`config.mk`:
```
export PLATFORM = ihp-sg13g2
export DESIGN_NAME = mul_issue_stage
export DESIGN_NICKNAME = d
export VERILOG_FILES = /design/src/rtl/mul_issue_stage.sv
export SDC_FILE = /design/constraint.sdc
export NUM_CORES = 1
export LEC_CHECK = 0
export ABC_CLOCK_PERIOD_IN_PS = 1220
export BUFFER_PORTS_ARGS = -buffer_cell sg13g2_buf_1
export CORE_MARGIN = 24
export CORE_UTILIZATION = 50
export DETAILED_ROUTE_END_ITERATION = 7
export GPL_TIMING_DRIVEN = 0
export PLACE_DENSITY = 0.8
export SKIP_CTS_REPAIR_TIMING = 1
export SLEW_MARGIN = 40
export SYNTH_ARGS = -nofsm -noshare
export SYNTH_HDL_FRONTEND = slang
export SYNTH_SLANG_ARGS = --single-unit
export TNS_END_PERCENT = 100
```
`constraint.sdc`:
```
create_clock -name i_clock -period 1.22 [get_ports i_clock]
set_input_delay 0.244 -clock i_clock [delete_from_list [all_inputs] [get_ports i_clock]]
set_output_delay 0.244 -clock i_clock [all_outputs]
set_load 0.05 [all_outputs]
```
`src/rtl/mul_issue_stage.sv`:
```
// mul_issue_stage: control stage in front of a sequential shift-and-add
// multiplier. It takes one operand pair, holds it steady while the
// multiplier works, and passes the product downstream. A zero operand can
// skip the multiplier, and a watchdog stops a lost finished pulse from
// stalling the pipe.
module mul_issue_stage #(
  parameter int BITS        = 8,
  parameter int TIMEOUT     = 2*BITS+4,
  parameter bit ZERO_BYPASS = 1'b1
) (
  input  logic              i_clock,
  input  logic              i_reset,
  input  logic              i_valid,
  output logic              o_ready,
  input  logic [BITS-1:0]   i_a,
  input  logic [BITS-1:0]   i_b,
  output logic              o_start,
  output logic [BITS-1:0]   o_multiplicand,
  output logic [BITS-1:0]   o_multiplier,
  input  logic              i_finished,
  input  logic [2*BITS-1:0] i_product,
  output logic              o_valid,
  input  logic              i_ready,
  output logic [2*BITS-1:0] o_product,
  output logic              o_error,
  output logic              o_busy
);

  // The watchdog must outlast a nominal multiply of BITS cycles.
  if (TIMEOUT <= BITS) begin : g_bad_timeout
    $error("mul_issue_stage: TIMEOUT must be greater than BITS");
  end

  localparam int CW = $clog2(TIMEOUT+1);

  typedef enum logic [1:0] {IDLE, START, BUSY, DONE} state_t;

  state_t              state, state_nxt;
  logic [BITS-1:0]     a_q, b_q;
  logic [2*BITS-1:0]   prod_q;
  logic                err_q;
  logic [CW-1:0]       cnt;
  logic                accept;
  logic                zero_op;
  logic                timeout_hit;

  assign accept      = (state == IDLE) && i_valid;
  assign zero_op     = ZERO_BYPASS && ((i_a == '0) || (i_b == '0));
  assign timeout_hit = (cnt == CW'(TIMEOUT-1));

  // Next-state logic. In BUSY a finished pulse takes priority over the
  // watchdog, so a result that arrives on the last allowed cycle is kept.
  always_comb begin
    state_nxt = state;
    case (state)
      IDLE:  if (accept) state_nxt = zero_op ? DONE : START;
      START: state_nxt = BUSY;
      BUSY:  if (i_finished || timeout_hit) state_nxt = DONE;
      DONE:  if (i_ready) state_nxt = IDLE;
      default: state_nxt = IDLE;
    endcase
  end

  // State register; reset drops any in-flight op without producing a result.
  always_ff @(posedge i_clock) begin
    if (i_reset) state <= IDLE;
    else         state <= state_nxt;
  end

  // Operand registers: loaded only on accept, so the multiplier sees stable
  // inputs from START through the end of BUSY.
  always_ff @(posedge i_clock) begin
    if (i_reset) begin
      a_q <= '0;
      b_q <= '0;
    end else if (accept) begin
      a_q <= i_a;
      b_q <= i_b;
    end
  end

  // Watchdog counter: cleared in START and advanced in BUSY. It stops at
  // TIMEOUT-1 because the state leaves BUSY on that cycle, so it never wraps.
  always_ff @(posedge i_clock) begin
    if (i_reset)                            cnt <= '0;
    else if (state == START)                cnt <= '0;
    else if (state == BUSY && !timeout_hit) cnt <= cnt + 1'b1;
  end

  // Result capture: bypass zero, real product, or abort. All three are held
  // through DONE until the downstream handshake completes.
  always_ff @(posedge i_clock) begin
    if (i_reset) begin
      prod_q <= '0;
      err_q  <= 1'b0;
    end else if (accept && zero_op) begin
      prod_q <= '0;
      err_q  <= 1'b0;
    end else if (state == BUSY && i_finished) begin
      prod_q <= i_product;
      err_q  <= 1'b0;
    end else if (state == BUSY && timeout_hit) begin
      prod_q <= '0;
      err_q  <= 1'b1;
    end
  end

  assign o_ready        = (state == IDLE);
  assign o_start        = (state == START);
  assign o_valid        = (state == DONE);
  assign o_busy         = (state != IDLE);
  assign o_multiplicand = a_q;
  assign o_multiplier   = b_q;
  assign o_product      = prod_q;
  assign o_error        = err_q;

endmodule

```
**Word-level counts from Yosys, hierarchy flattened**

Index checks and enable logic that the tools add are counted.

- Register bits after elaboration: 40
- Input bits: 37
- Output and inout port bits: 37
- Word-level logic and storage cells: 38

- Add/subtract/negate cells: 1
- Eq/ne operators: 7
- Mux-type cells: 7
- Reduce and logical (&&, ||, !) cells: 17

Operator list:

| operator | count |
|---|---|
| $mux 16 | 2 |
| $logic_not 8->1 | 2 |
| $mux 2 | 4 |
| $pmux 2 s4 | 1 |
| $add 5x1->5 const B | 1 |
| $eq 5x5->1 const B | 1 |
| $logic_and 1x1->1 | 5 |
| $eq 2x2->1 const B | 2 |
| $ne 2x1->1 const B | 2 |
| $reduce_bool 2->1 | 2 |
| $reduce_or 2->1 | 2 |
| $reduce_and 3->1 | 1 |
| $reduce_or 3->1 | 1 |
| $eq 2x1->1 const B | 1 |
| $logic_not 2->1 | 1 |
| $logic_or 1x1->1 | 2 |
| $ne 2x2->1 const B | 1 |
| $logic_not 1->1 | 1 |

**Depth between registers and ports, before layout**

Gate-level depths: netlist (run 1).

- Depth after elaboration: 5
- Mapped depth: 6
- Gate-level depth less buffers: 4

**Worst setup path before layout (run 1)**

No wires, ideal clock.

- Path type: reg2reg
- Start: register state[1]
- End: register prod_q[10], in the netlist o_product[10]
- Library setup time: 0.123 ns
- Arrival: 0.981 ns
- Data required time: 1.097 ns
- Setup slack: 0.116 ns
- Cell stages (with the launch flop): 7
- Buffers on the path: 2
- Path through: dfrbpq_1 nor2_2 nand2_2 o21ai_1 buf_4 buf_8 a21oi_2

- Word-level cells in the longest chain between the ends: 4
- Elaborated cells on any way between the ends: 9
- Classes of those cells: eq/ne (1); mux (1); reduce/logical (7)

Ends and longest elaborated chain:

| item | line | source |
|---|---|---|
| from (decl) | 38 | `state_t state, state_nxt;` |
| from (signal assigned) | 67 | `else state <= state_nxt;` |
| $logic_not 2->1 | n/a |  |
| net o_ready | 14 | `output logic o_ready,` |
| $logic_and 1x1->1 | 47 | `assign accept = (state == IDLE) && i_valid;` |
| $logic_and 1x1->1 | 96 | `end else if (accept && zero_op) begin` |
| $reduce_or 2->1 (no source line) | n/a |  |
| to (signal assigned) | 100 | `prod_q <= i_product;` |
| to (decl) | 40 | `logic [2*BITS-1:0] prod_q;` |

The timed path passes the listed nets, and every way through them passes these cells.
A chain may end at the register's enable or synchronous reset.

**Worst setup path after layout (run 1)**

- Start: register state[1]
- End: register prod_q[13], in the netlist o_product[13]

- Word-level cells in the longest chain between the ends: 4
- Elaborated cells on any way between the ends: 9
- Classes of those cells: eq/ne (1); mux (1); reduce/logical (7)

Ends and longest elaborated chain:

| item | line |
|---|---|
| $logic_not 2->1 | 47 |
| $logic_and 1x1->1 | 47 |
| $logic_and 1x1->1 | 96 |
| $reduce_or 2->1 (no source line) | n/a |

Parallel ways exist; a longest one is shown, timed or not.

==> results of run 1 <==
## cells by family (layout without fill, tap and decap cells)
family          after synthesis  count (layout)  synth area share (%)
compound gates               57              57                  17.4
simple gates                 81              81                  21.0
buf+inv                      18             114                  5.32
xor+xnor                      2               2                 0.819
flops                        40              40                  55.3
other cells                   1              40                 0.205
## worst min path at each step
| stage | end | slack (ns) | startpoint |
|---|---|---|---|
| 6_report | o_multiplicand[0]$_SDFFE_PP0P_ | 0.20 | i_a[0] |
| 5_1_grt | o_multiplicand[5]$_SDFFE_PP0P_ | 0.19 | i_a[5] |
| 3_5_place_dp | cnt[1]$_SDFFE_PP0P_ | 0.29 | cnt[1]$_SDFFE_PP0P_ |
| 4_1_cts | o_multiplicand[0]$_SDFFE_PP0P_ | 0.19 | i_a[0] |
| 3_3_place_gp | o_multiplicand[5]$_SDFFE_PP0P_ | 0.28 | o_multiplicand[5]$_SDFFE_PP0P_ |
| 2_1_floorplan | cnt[1]$_SDFFE_PP0P_ | 0.27 | cnt[1]$_SDFFE_PP0P_ |
## cell type report
cell class	instances	area share (%)
flip-flops and latches	40	42.4
multi-input cells	140	30.3
repair buffers	87	14.1
tie cells	40	6.27
plain buffers	15	3.72
clock buffers	9	2.82
inverters	3	0.353
## registers in the layout (all words and copies together), names as in the netlist
| name | count |
|---|---|
| o_multiplicand | 8 |
| o_product | 16 |
| state | 2 |
| o_multiplier | 8 |
| cnt | 5 |
| o_error | 1 |
## layout by cell type (no fill, tap or decap), drive strengths merged, types with 5 or more instances in the layout
| cell type | count |
|---|---|
| nand2 | 35 |
| tiehi | 40 |
| dfrbpq | 40 |
| nor2 | 6 |
| nand3b | 16 |
| and2 | 5 |
| a22oi | 17 |
| buf | 111 |
| a21oi | 35 |
## per-layer routing
layer / part of all wire [%] / routed length, um
Metal2: 55 / 4440
Metal3: 42 / 3420
Metal4: 2.5 / 202
Metal5: 0 / 0
## power by group
part           switching (mW)  internal [mW]
sequential             0.0341           1.87
combinational           0.298          0.138
clock                   0.281          0.270
total                   0.614           2.28
## worst max-delay path: cells and delay by family, from the launching register on
family | cells | cell delay, ns
flip-flops | 1 | 0.22
AO/OA/AOI/OAI | 2 | 0.17
buffers and inverters | 4 | 0.39
AND/OR/NAND/NOR | 2 | 0.24
## through the flow
stage	cells	util, %	area, um2	setup WS (ns)
floorplan	238	-	3830	0.116
global placement	310	65.3	4350	-0.000709
detailed placement	324	66.8	4450	-0.261
CTS	333	68.8	4580	-0.153
global route	334	69.4	4630	0.00281
finish	334	69.4	4630	0.0800
==> impl_results.md, run 1 <==
* Status: completed
* Largest area contributor in the netlist: dfrbpq_1
* Worst-path cell chain: nor2b_2 > buf_4 > and2_1 > buf_8 > buf_8 > buf_4 > a22oi_1 > a21oi_2
* H-tree depth at 3
* Final setup vio count at 0
* Ratio of final minimum period to clock period at 93.4%
* Lkg Pwr at 147 nW
* Slew Limit Fails at 0
* CTS root buf: buf_4
* IO Pins at 74
* Pin count of the biggest net entering global routing at 9
* Ant diodes at 0
* First-pass GRT wire length at 12.2 mm
* Worst-path fanout max at 8
* Slew margin rel. at 89.9%
* Gr ovfl total at 0
* Total power at 2.90 mW
* Core Footprint at 0.00667 mm2
* Critical path launch point type: register
* GRT Metal2 Usage at 16.6%
* Initial antenna violation count at 0
* Worst-Skew Late Latency at 0.22 ns
* Clock Sinks at 40
* Post-route minimum period at 1.14 ns
* Pwr dens at 625 mW/mm2
* Remaining antenna violation count at 0
* WL final at 8.07 mm
* CP peak stage delay at 0.22 ns
* Mapped Cells at 199
* Busiest metal layer after global routing: Metal2
* Post-DP HPWL at 6.68 mm
* Reg area at 0.00196 mm2
* Most instantiated library cell after synthesis: dfrbpq_1
* WS Path Type: reg2reg
* Most common library cells after synthesis: 40 x dfrbpq_1, 34 x nand2_1, 25 x a21oi_1
* RSZ-0062 raised after global routing: false
* Vias in the first global route at 1,875
* CTS Buf Count at 9
* Launching point of the worst reg2reg path: state[1]$_SDFFE_PP0P_
* Peak VDD IR at 7.03 mV
* CP Capture Point: o_product[13]$_SDFFE_PP0P_
* Die area at 0.0175 mm2
* Hold WC Path Type: in2reg
* DR DRC count at 0
* DRT Pass-1 Iters at 4
* Setup_tns at 0 ns
* Nets@finish at 373
* Register area share after synthesis at 55.3%
* Worst Setup End Kind: register
* Post-synthesis cell area at 0.00355 mm2
* Syn Area/Cell at 17.8 um2
* CP arrival at 1.24 ns
* MaxCap Viol Count at 0
* Multi-input logic area at 0.00140 mm2
* Initial DRC count at 113
* Clock Pin Slew Worst Setup and Hold Paths at 0.04 ns
* Tap Count at 0
* Fill cell count at 339
* GRT Metal4 Usage at 0%
* Worst hold slack at 0.196 ns
* Synth warnings at 1
* Wirelength per Cell at 24.2 um
* Critical Path Start: state[1]$_SDFFE_PP0P_
* Die Ht at 132 um
* WP data required at 1.32 ns
* Rows at 21
* TritonCTS clock tree: built
* Synthesized flop and latch total at 40
* CTS max path bufs at 2
* Slowest-stage cell, CP: dfrbpq_2
* Least-Margin Pin Slew at 0.254 ns
* WHS Path Cells at 3
* FMAX at 877 MHz
* RR Endpoint: o_product[13]$_SDFFE_PP0P_
* IO Port Bufs at 72
* Initial Util at 53.2%
* Synth unique cells at 29
* GR Util All Layers at 6.32%
* Fraction of layout cells with a size suffix above 1 at 12.0%
* FF-to-FF path depth at 8
* DR vias at 1,774
* Post-synth top area share at 55.3%
* Metal3 GRT Util at 9.52%
* Top cells by area, synth: dfrbpq_1 55%, nand2_1 7.0%, a21oi_1 6.4%, nand3b_1 5.7%, a22oi_1 5.2%
* Most used DFF post-synth: dfrbpq_1
* RePlAce Congestion at 0.546
* Worst clock skew at 0.00580 ns
* R2r setup slk at 0.08 ns
* Vias per cell at 5.31
* Area Growth Syn to Fin at 30.5%
* Final hold vios at 0
* Max-fanout violation count at 0
* Die Span X at 132 um
No activity file was read; power rests on OpenSTA's default activity.
==> run 2: changes to the inputs <==
Settings changed: ABC_CLOCK_PERIOD_IN_PS 1220 to 1000, CORE_UTILIZATION 50 to 46, PLACE_DENSITY 0.8 to 0.78.
Clock period 1.22 ns to 1 ns, I/O delays scaled along.
==> run 2 against run 1 <==
  * The run now ends with setup timing unresolved
  * Final area rose by 17%
  * Largest cell class unchanged
  * Non-clock buffer count rose by 30
  * Worst hold slack got worse by 0.046 ns
  * First-iteration DRC count fell by 8.0%
  * Combinational power rose by 78%
  * Global-route usage fell by 0.21 points
  * Utilization rose by 5.0 points
  * Clock power rose by 41%
  * Highest routed layer unchanged
==> impl_results.md, run 2 (synthesis results as in run 1) <==
* Status: complete, but fails checks
* Failing checks: setup timing
* Pint at 3.03 mW
* CTS Buf Count at 9
* Worst hold endpoint: o_multiplier[6]$_SDFFE_PP0P_
* Hold WC Path Type: in2reg
* RePlAce Congestion at 0.560
* Comb pwr share at 20.0%
* Worst-Skew Late Latency at 0.22 ns
* CTS max path bufs at 2
* Initial DRC count at 104
* MaxCap Viol Count at 0
* DRT Pass-1 Iters at 4
* Slowest-stage cell, CP: dfrbpq_2
* Rows at 22
* Final hold vios at 0
* GR Util All Layers at 6.11%
* Worst clock skew at 0.00636 ns
* Most frequent cells in the layout: 111 x buf_1, 40 x tiehi, 35 x dfrbpq_1, 25 x nand2_1, 20 x a21oi_2
* Pin count of the biggest net entering global routing at 9
* Commonest non-fill, non-tap cell in the layout: buf_1
* CP arrival at 1.15 ns
* H-tree depth at 3
* Slew Limit Fails at 0
* Sequential Power Share at 59.9%
* Die area at 0.0184 mm2
* Worst-path fanout max at 8
* Psw at 849 uW
* WHS Path Cells at 3
* IO Port Bufs at 72
* Clock group share of total power at 20.1%
* Worst Setup End Kind: register
* First-pass GRT wire length at 12.3 mm
* Hold_sp: i_b[6]
* Setup_tns at -0.351 ns
* Max-fanout violation count at 0
* Vias per cell at 5.24
* Remaining antenna violation count at 0
* Die Ht at 136 um
* Clock Sinks at 40
* Pwr dens at 718 mW/mm2
* Core Footprint at 0.00726 mm2
* Initial Util at 48.8%
* Ant diodes at 0
* Post-route minimum period at 1.04 ns
* Number of flip-flops in the largest register at 16
* FMAX at 958 MHz
* DR WL Metal4 at 146 um
* FF-to-FF path depth at 8
* Area Growth Syn to Fin at 52.4%
* Ratio of final minimum period to clock period at 104%
* Worst setup margin at -0.0440 ns
* Lkg Pwr at 155 nW
* Final setup vio count at 12
* Critical path launch point type: register
* Switching power share of the total at 21.9%
* RR Endpoint: o_product[11]$_SDFFE_PP0P_
* Initial antenna violation count at 0
* CTS root buf: buf_4
* CP peak stage delay at 0.22 ns
* RSZ-0062 raised after global routing: true
* Metal3 wire length at 3.62 mm
* DR DRC count at 0
* TritonCTS clock tree: built
* Worst-path cell chain: nor2b_2 > buf_8 > and2_1 > buf_8 > buf_16 > buf_16 > a22oi_1 > a21oi_2
* Wl on Metal2 at 5.09 mm
* Gr ovfl total at 0
* WP data required at 1.10 ns
* Die Span X at 136 um
* Launching point of the worst reg2reg path: state[1]$_SDFFE_PP0P_
* WL final at 8.86 mm
* Fraction of layout cells with a size suffix above 1 at 20.3%
* Post-DP HPWL at 6.53 mm
* R2r setup slk at -0.04 ns
* Wirelength per Cell at 23.9 um
* Vias in the first global route at 1,911
* Place WS at -0.405 ns
* Least-Margin Pin Slew at 0.249 ns
* Slew margin rel. at 90.1%
* Clock Pin Slew Worst Setup and Hold Paths at 0.05 ns
* IO Pins at 74
* DR vias at 1,937
* WS Path Type: reg2reg
* Tap Count at 0
* Nets@finish at 403
* Peak VDD IR at 5.29 mV
## run 2: power by group through the flow
stage | Combinational [mW] | Sequential, mW | Clock (mW)
final | 0.777 | 2.32 | 0.779
after global routing | 0.824 | 2.33 | 0.859
after CTS | 0.533 | 2.33 | 0.788
after detailed placement | 0.530 | 2.35 | 0
after global placement | 0.509 | 2.35 | 0
after floorplan | 0.240 | 2.48 | 0
## run 2: worst max-delay path: cells and delay by family (launching register included)
| kind | cells | cell delay, ns |
|---|---|---|
| buf+inv | 4 | 0.33 |
| simple gates | 2 | 0.25 |
| flops | 1 | 0.22 |
| compound gates | 2 | 0.14 |
## run 2: per-stage QoR
stage	utilization (%)	cell area (um2)	power [mW]	hold slack [ns]	instances
finish	74.4	5410	3.88	0.150	370
global route	74.4	5410	4.01	0.137	370
CTS	64.3	4670	3.65	0.140	339
detailed placement	61.9	4490	2.88	0.289	324
global placement	60.5	4390	2.86	0.285	310
floorplan	-	3870	2.72	0.273	238
## run 2: final cells by class
class | instances | area [um2]
buffer | 15 | 283
clock buffer | 15 | 174
fill | 325 | 1860
inverter | 3 | 29.0
multi-input combinational | 140 | 1480
sequential | 40 | 1970
tie | 40 | 290
timing repair buffer | 117 | 1180
## run 2: worst max path at each step
stage | slack [ns] | start | depth (start not counted) | endpoint
floorplan | -0.08 | state[0]$_SDFFE_PP0P_ | 6 | o_product[10]$_SDFFE_PP0P_
global placement | -0.18 | i_b[7] | 7 | o_product[12]$_SDFFE_PP0P_
detailed placement | -0.40 | i_b[7] | 8 | o_product[15]$_SDFFE_PP0P_
CTS | -0.34 | state[0]$_SDFFE_PP0P_ | 8 | o_product[12]$_SDFFE_PP0P_
global route | -0.11 | state[1]$_SDFFE_PP0P_ | 8 | o_product[15]$_SDFFE_PP0P_
finish | -0.04 | state[1]$_SDFFE_PP0P_ | 8 | o_product[11]$_SDFFE_PP0P_
## run 2: metal layers
| layer | track usage (%) | vias up | part of all wire [%] |
|---|---|---|---|
| Metal1 | - | 1042 | - |
| Metal2 | 16.3 | 864 | 58 |
| Metal3 | 9.00 | 31 | 41 |
| Metal4 | 0 | 0 | 1.6 |
| Metal5 | 0 | - | 0 |
==> run 3: changes to the inputs <==
Settings changed: PLACE_DENSITY 0.78 to 0.83, SKIP_LAST_GASP set to 1.
==> run 3 against run 2 <==
  * Combinational power shrank 17%
  * First-iteration DRC count increased by 24%
  * Clock power is 0.9% lower
  * Maximum frequency is 1.6% lower
  * Register-to-register slack worse by 0.02 ns
  * Utilization is 4.6 points lower
  * Non-clock buffer count shrank 10
  * Sequential power is essentially flat
  * Largest cell class unchanged
  * Highest routed layer unchanged
  * The flow still finishes with violations (setup timing)
  * Cell count shrank 2.7%
  * Sequential cell count unchanged
  * Die area is the same
==> impl_results.md, run 3 (synthesis results as in run 1) <==
* Wl on Metal2 at 4.85 mm
* R2r setup slk at -0.06 ns
* Max-fanout violation count at 0
* Pin count of the biggest net entering global routing at 9
* Worst clock skew at 0.00569 ns
* Lkg Pwr at 169 nW
* Launching point of the worst reg2reg path: state[0]$_SDFFE_PP0P_
* Least-Margin Pin Slew at 0.242 ns
* Metal3 wire length at 3.57 mm
* RSZ-0062 raised after global routing: true
* TritonCTS clock tree: built
* First-pass GRT wire length at 12.2 mm
* RePlAce Congestion at 0.537
* CTS Buf Count at 9
* CTS root buf: buf_4
* WS Path Type: reg2reg
* Die area at 0.0184 mm2
* Core Footprint at 0.00726 mm2
* Commonest non-fill, non-tap cell in the layout: buf_1
* Total power at 3.74 mW
* Worst Setup End Kind: register
* WL final at 8.71 mm
* Area Growth Syn to Fin at 43.0%
* H-tree depth at 3
* Peak VDD IR at 5.50 mV
* Tap Count at 0
* Initial Util at 48.8%
* Slew Limit Fails at 0
* DR DRC count at 0
* Hold WC Path Type: in2reg
* Fill cell count at 340
* Wirelength per Cell at 24.2 um
* Hold_sp: i_a[5]
* Failing checks: setup timing
* CTS max path bufs at 2
* Clock Sinks at 40
* WP data required at 1.11 ns
* FMAX at 942 MHz
* Critical path launch point type: register
* Reg area at 0.00197 mm2
* FF-to-FF path depth at 8
* Number of flip-flops in the largest register at 16
* Pwr dens at 738 mW/mm2
* Worst-path fanout max at 6
* Worst setup margin at -0.0613 ns
* Nets@finish at 393
* Most frequent cells in the layout: 105 x buf_1, 40 x tiehi, 36 x dfrbpq_1, 33 x nand2_1, 23 x a21oi_1
* CP Capture Point: o_product[0]$_SDFFE_PP0P_
* Post-DP HPWL at 6.53 mm
* IO Pins at 74
* Fraction of layout cells with a size suffix above 1 at 15.3%
* DR vias at 1,949
* Ratio of final minimum period to clock period at 106%
* CP arrival at 1.17 ns
* Remaining antenna violation count at 0
* IO Port Bufs at 72
* Status: complete, but fails checks
* Finished Core Util at 69.8%
* Final setup vio count at 15
* DR WL Metal4 at 289 um
* RR Endpoint: o_product[0]$_SDFFE_PP0P_
* GR Util All Layers at 6.18%
* Vias per cell at 5.41
* Initial DRC count at 129
* Die Span X at 136 um
* Slew margin rel. at 90.3%
* Vias in the first global route at 1,896
* Initial antenna violation count at 0
* Multi-input logic area at 0.00142 mm2
* Gr ovfl total at 0
* Rows at 22
* Worst-Skew Late Latency at 0.23 ns
* Post-route minimum period at 1.06 ns
* Ant diodes at 0
* Critical Path Start: state[0]$_SDFFE_PP0P_
* DRT Pass-1 Iters at 4
* Die Ht at 136 um
* Setup_tns at -0.471 ns
* Clock Pin Slew Worst Setup and Hold Paths at 0.05 ns
* Final hold vios at 0
* MaxCap Viol Count at 0
* Place WS at -0.445 ns
run 3: worst min-delay path by stage:
stage	endpoint	slack, ns	depth (start not counted)
6_report	o_multiplicand[5]$_SDFFE_PP0P_	0.15	3
5_1_grt	o_multiplier[5]$_SDFFE_PP0P_	0.14	3
4_1_cts	o_multiplier[5]$_SDFFE_PP0P_	0.14	3
3_5_place_dp	o_multiplier[3]$_SDFFE_PP0P_	0.29	2
3_3_place_gp	cnt[1]$_SDFFE_PP0P_	0.28	2
2_1_floorplan	cnt[1]$_SDFFE_PP0P_	0.27	2
run 3: power by group:
group / switching, mW / internal, mW
logic: 0.393 / 0.252
clock network: 0.374 / 0.397
registers: 0.0394 / 2.29
total: 0.807 / 2.93
run 3: routing by layer:
layer	GRT usage [%]	vias up	share of wire (%)
Metal5	0	-	0
Metal4	0	0	3.3
Metal3	9.32	58	41
Metal2	16.2	879	56
Metal1	-	1012	-
run 3: per-stage QoR:
step                instances  area, um2  hold slack [ns]
detailed placement        324       4490            0.293
finish                    360       5070            0.150
CTS                       339       4670            0.138
global route              360       5070            0.135
floorplan                 238       3870            0.273
global placement          310       4390            0.284
run 3: area by class of cell:
| class | instances | share of cell area (%) |
|---|---|---|
| sequential | 40 | 38.8 |
| multi-input combinational | 140 | 28.1 |
| timing repair buffer | 107 | 19.0 |
| tie | 40 | 5.72 |
| buffer | 15 | 4.72 |
| clock buffer | 15 | 3.43 |
| inverter | 3 | 0.322 |
run 3: worst max-delay path, stage by stage (launching register included):
cell and delay, ns:
dfrbpq_2 0.22, nor2_2 0.11, nand2_2 0.09, buf_8 0.09
o21ai_1 0.11, buf_4 0.15, buf_1 0.09, buf_1 0.08
a21oi_2 0.03
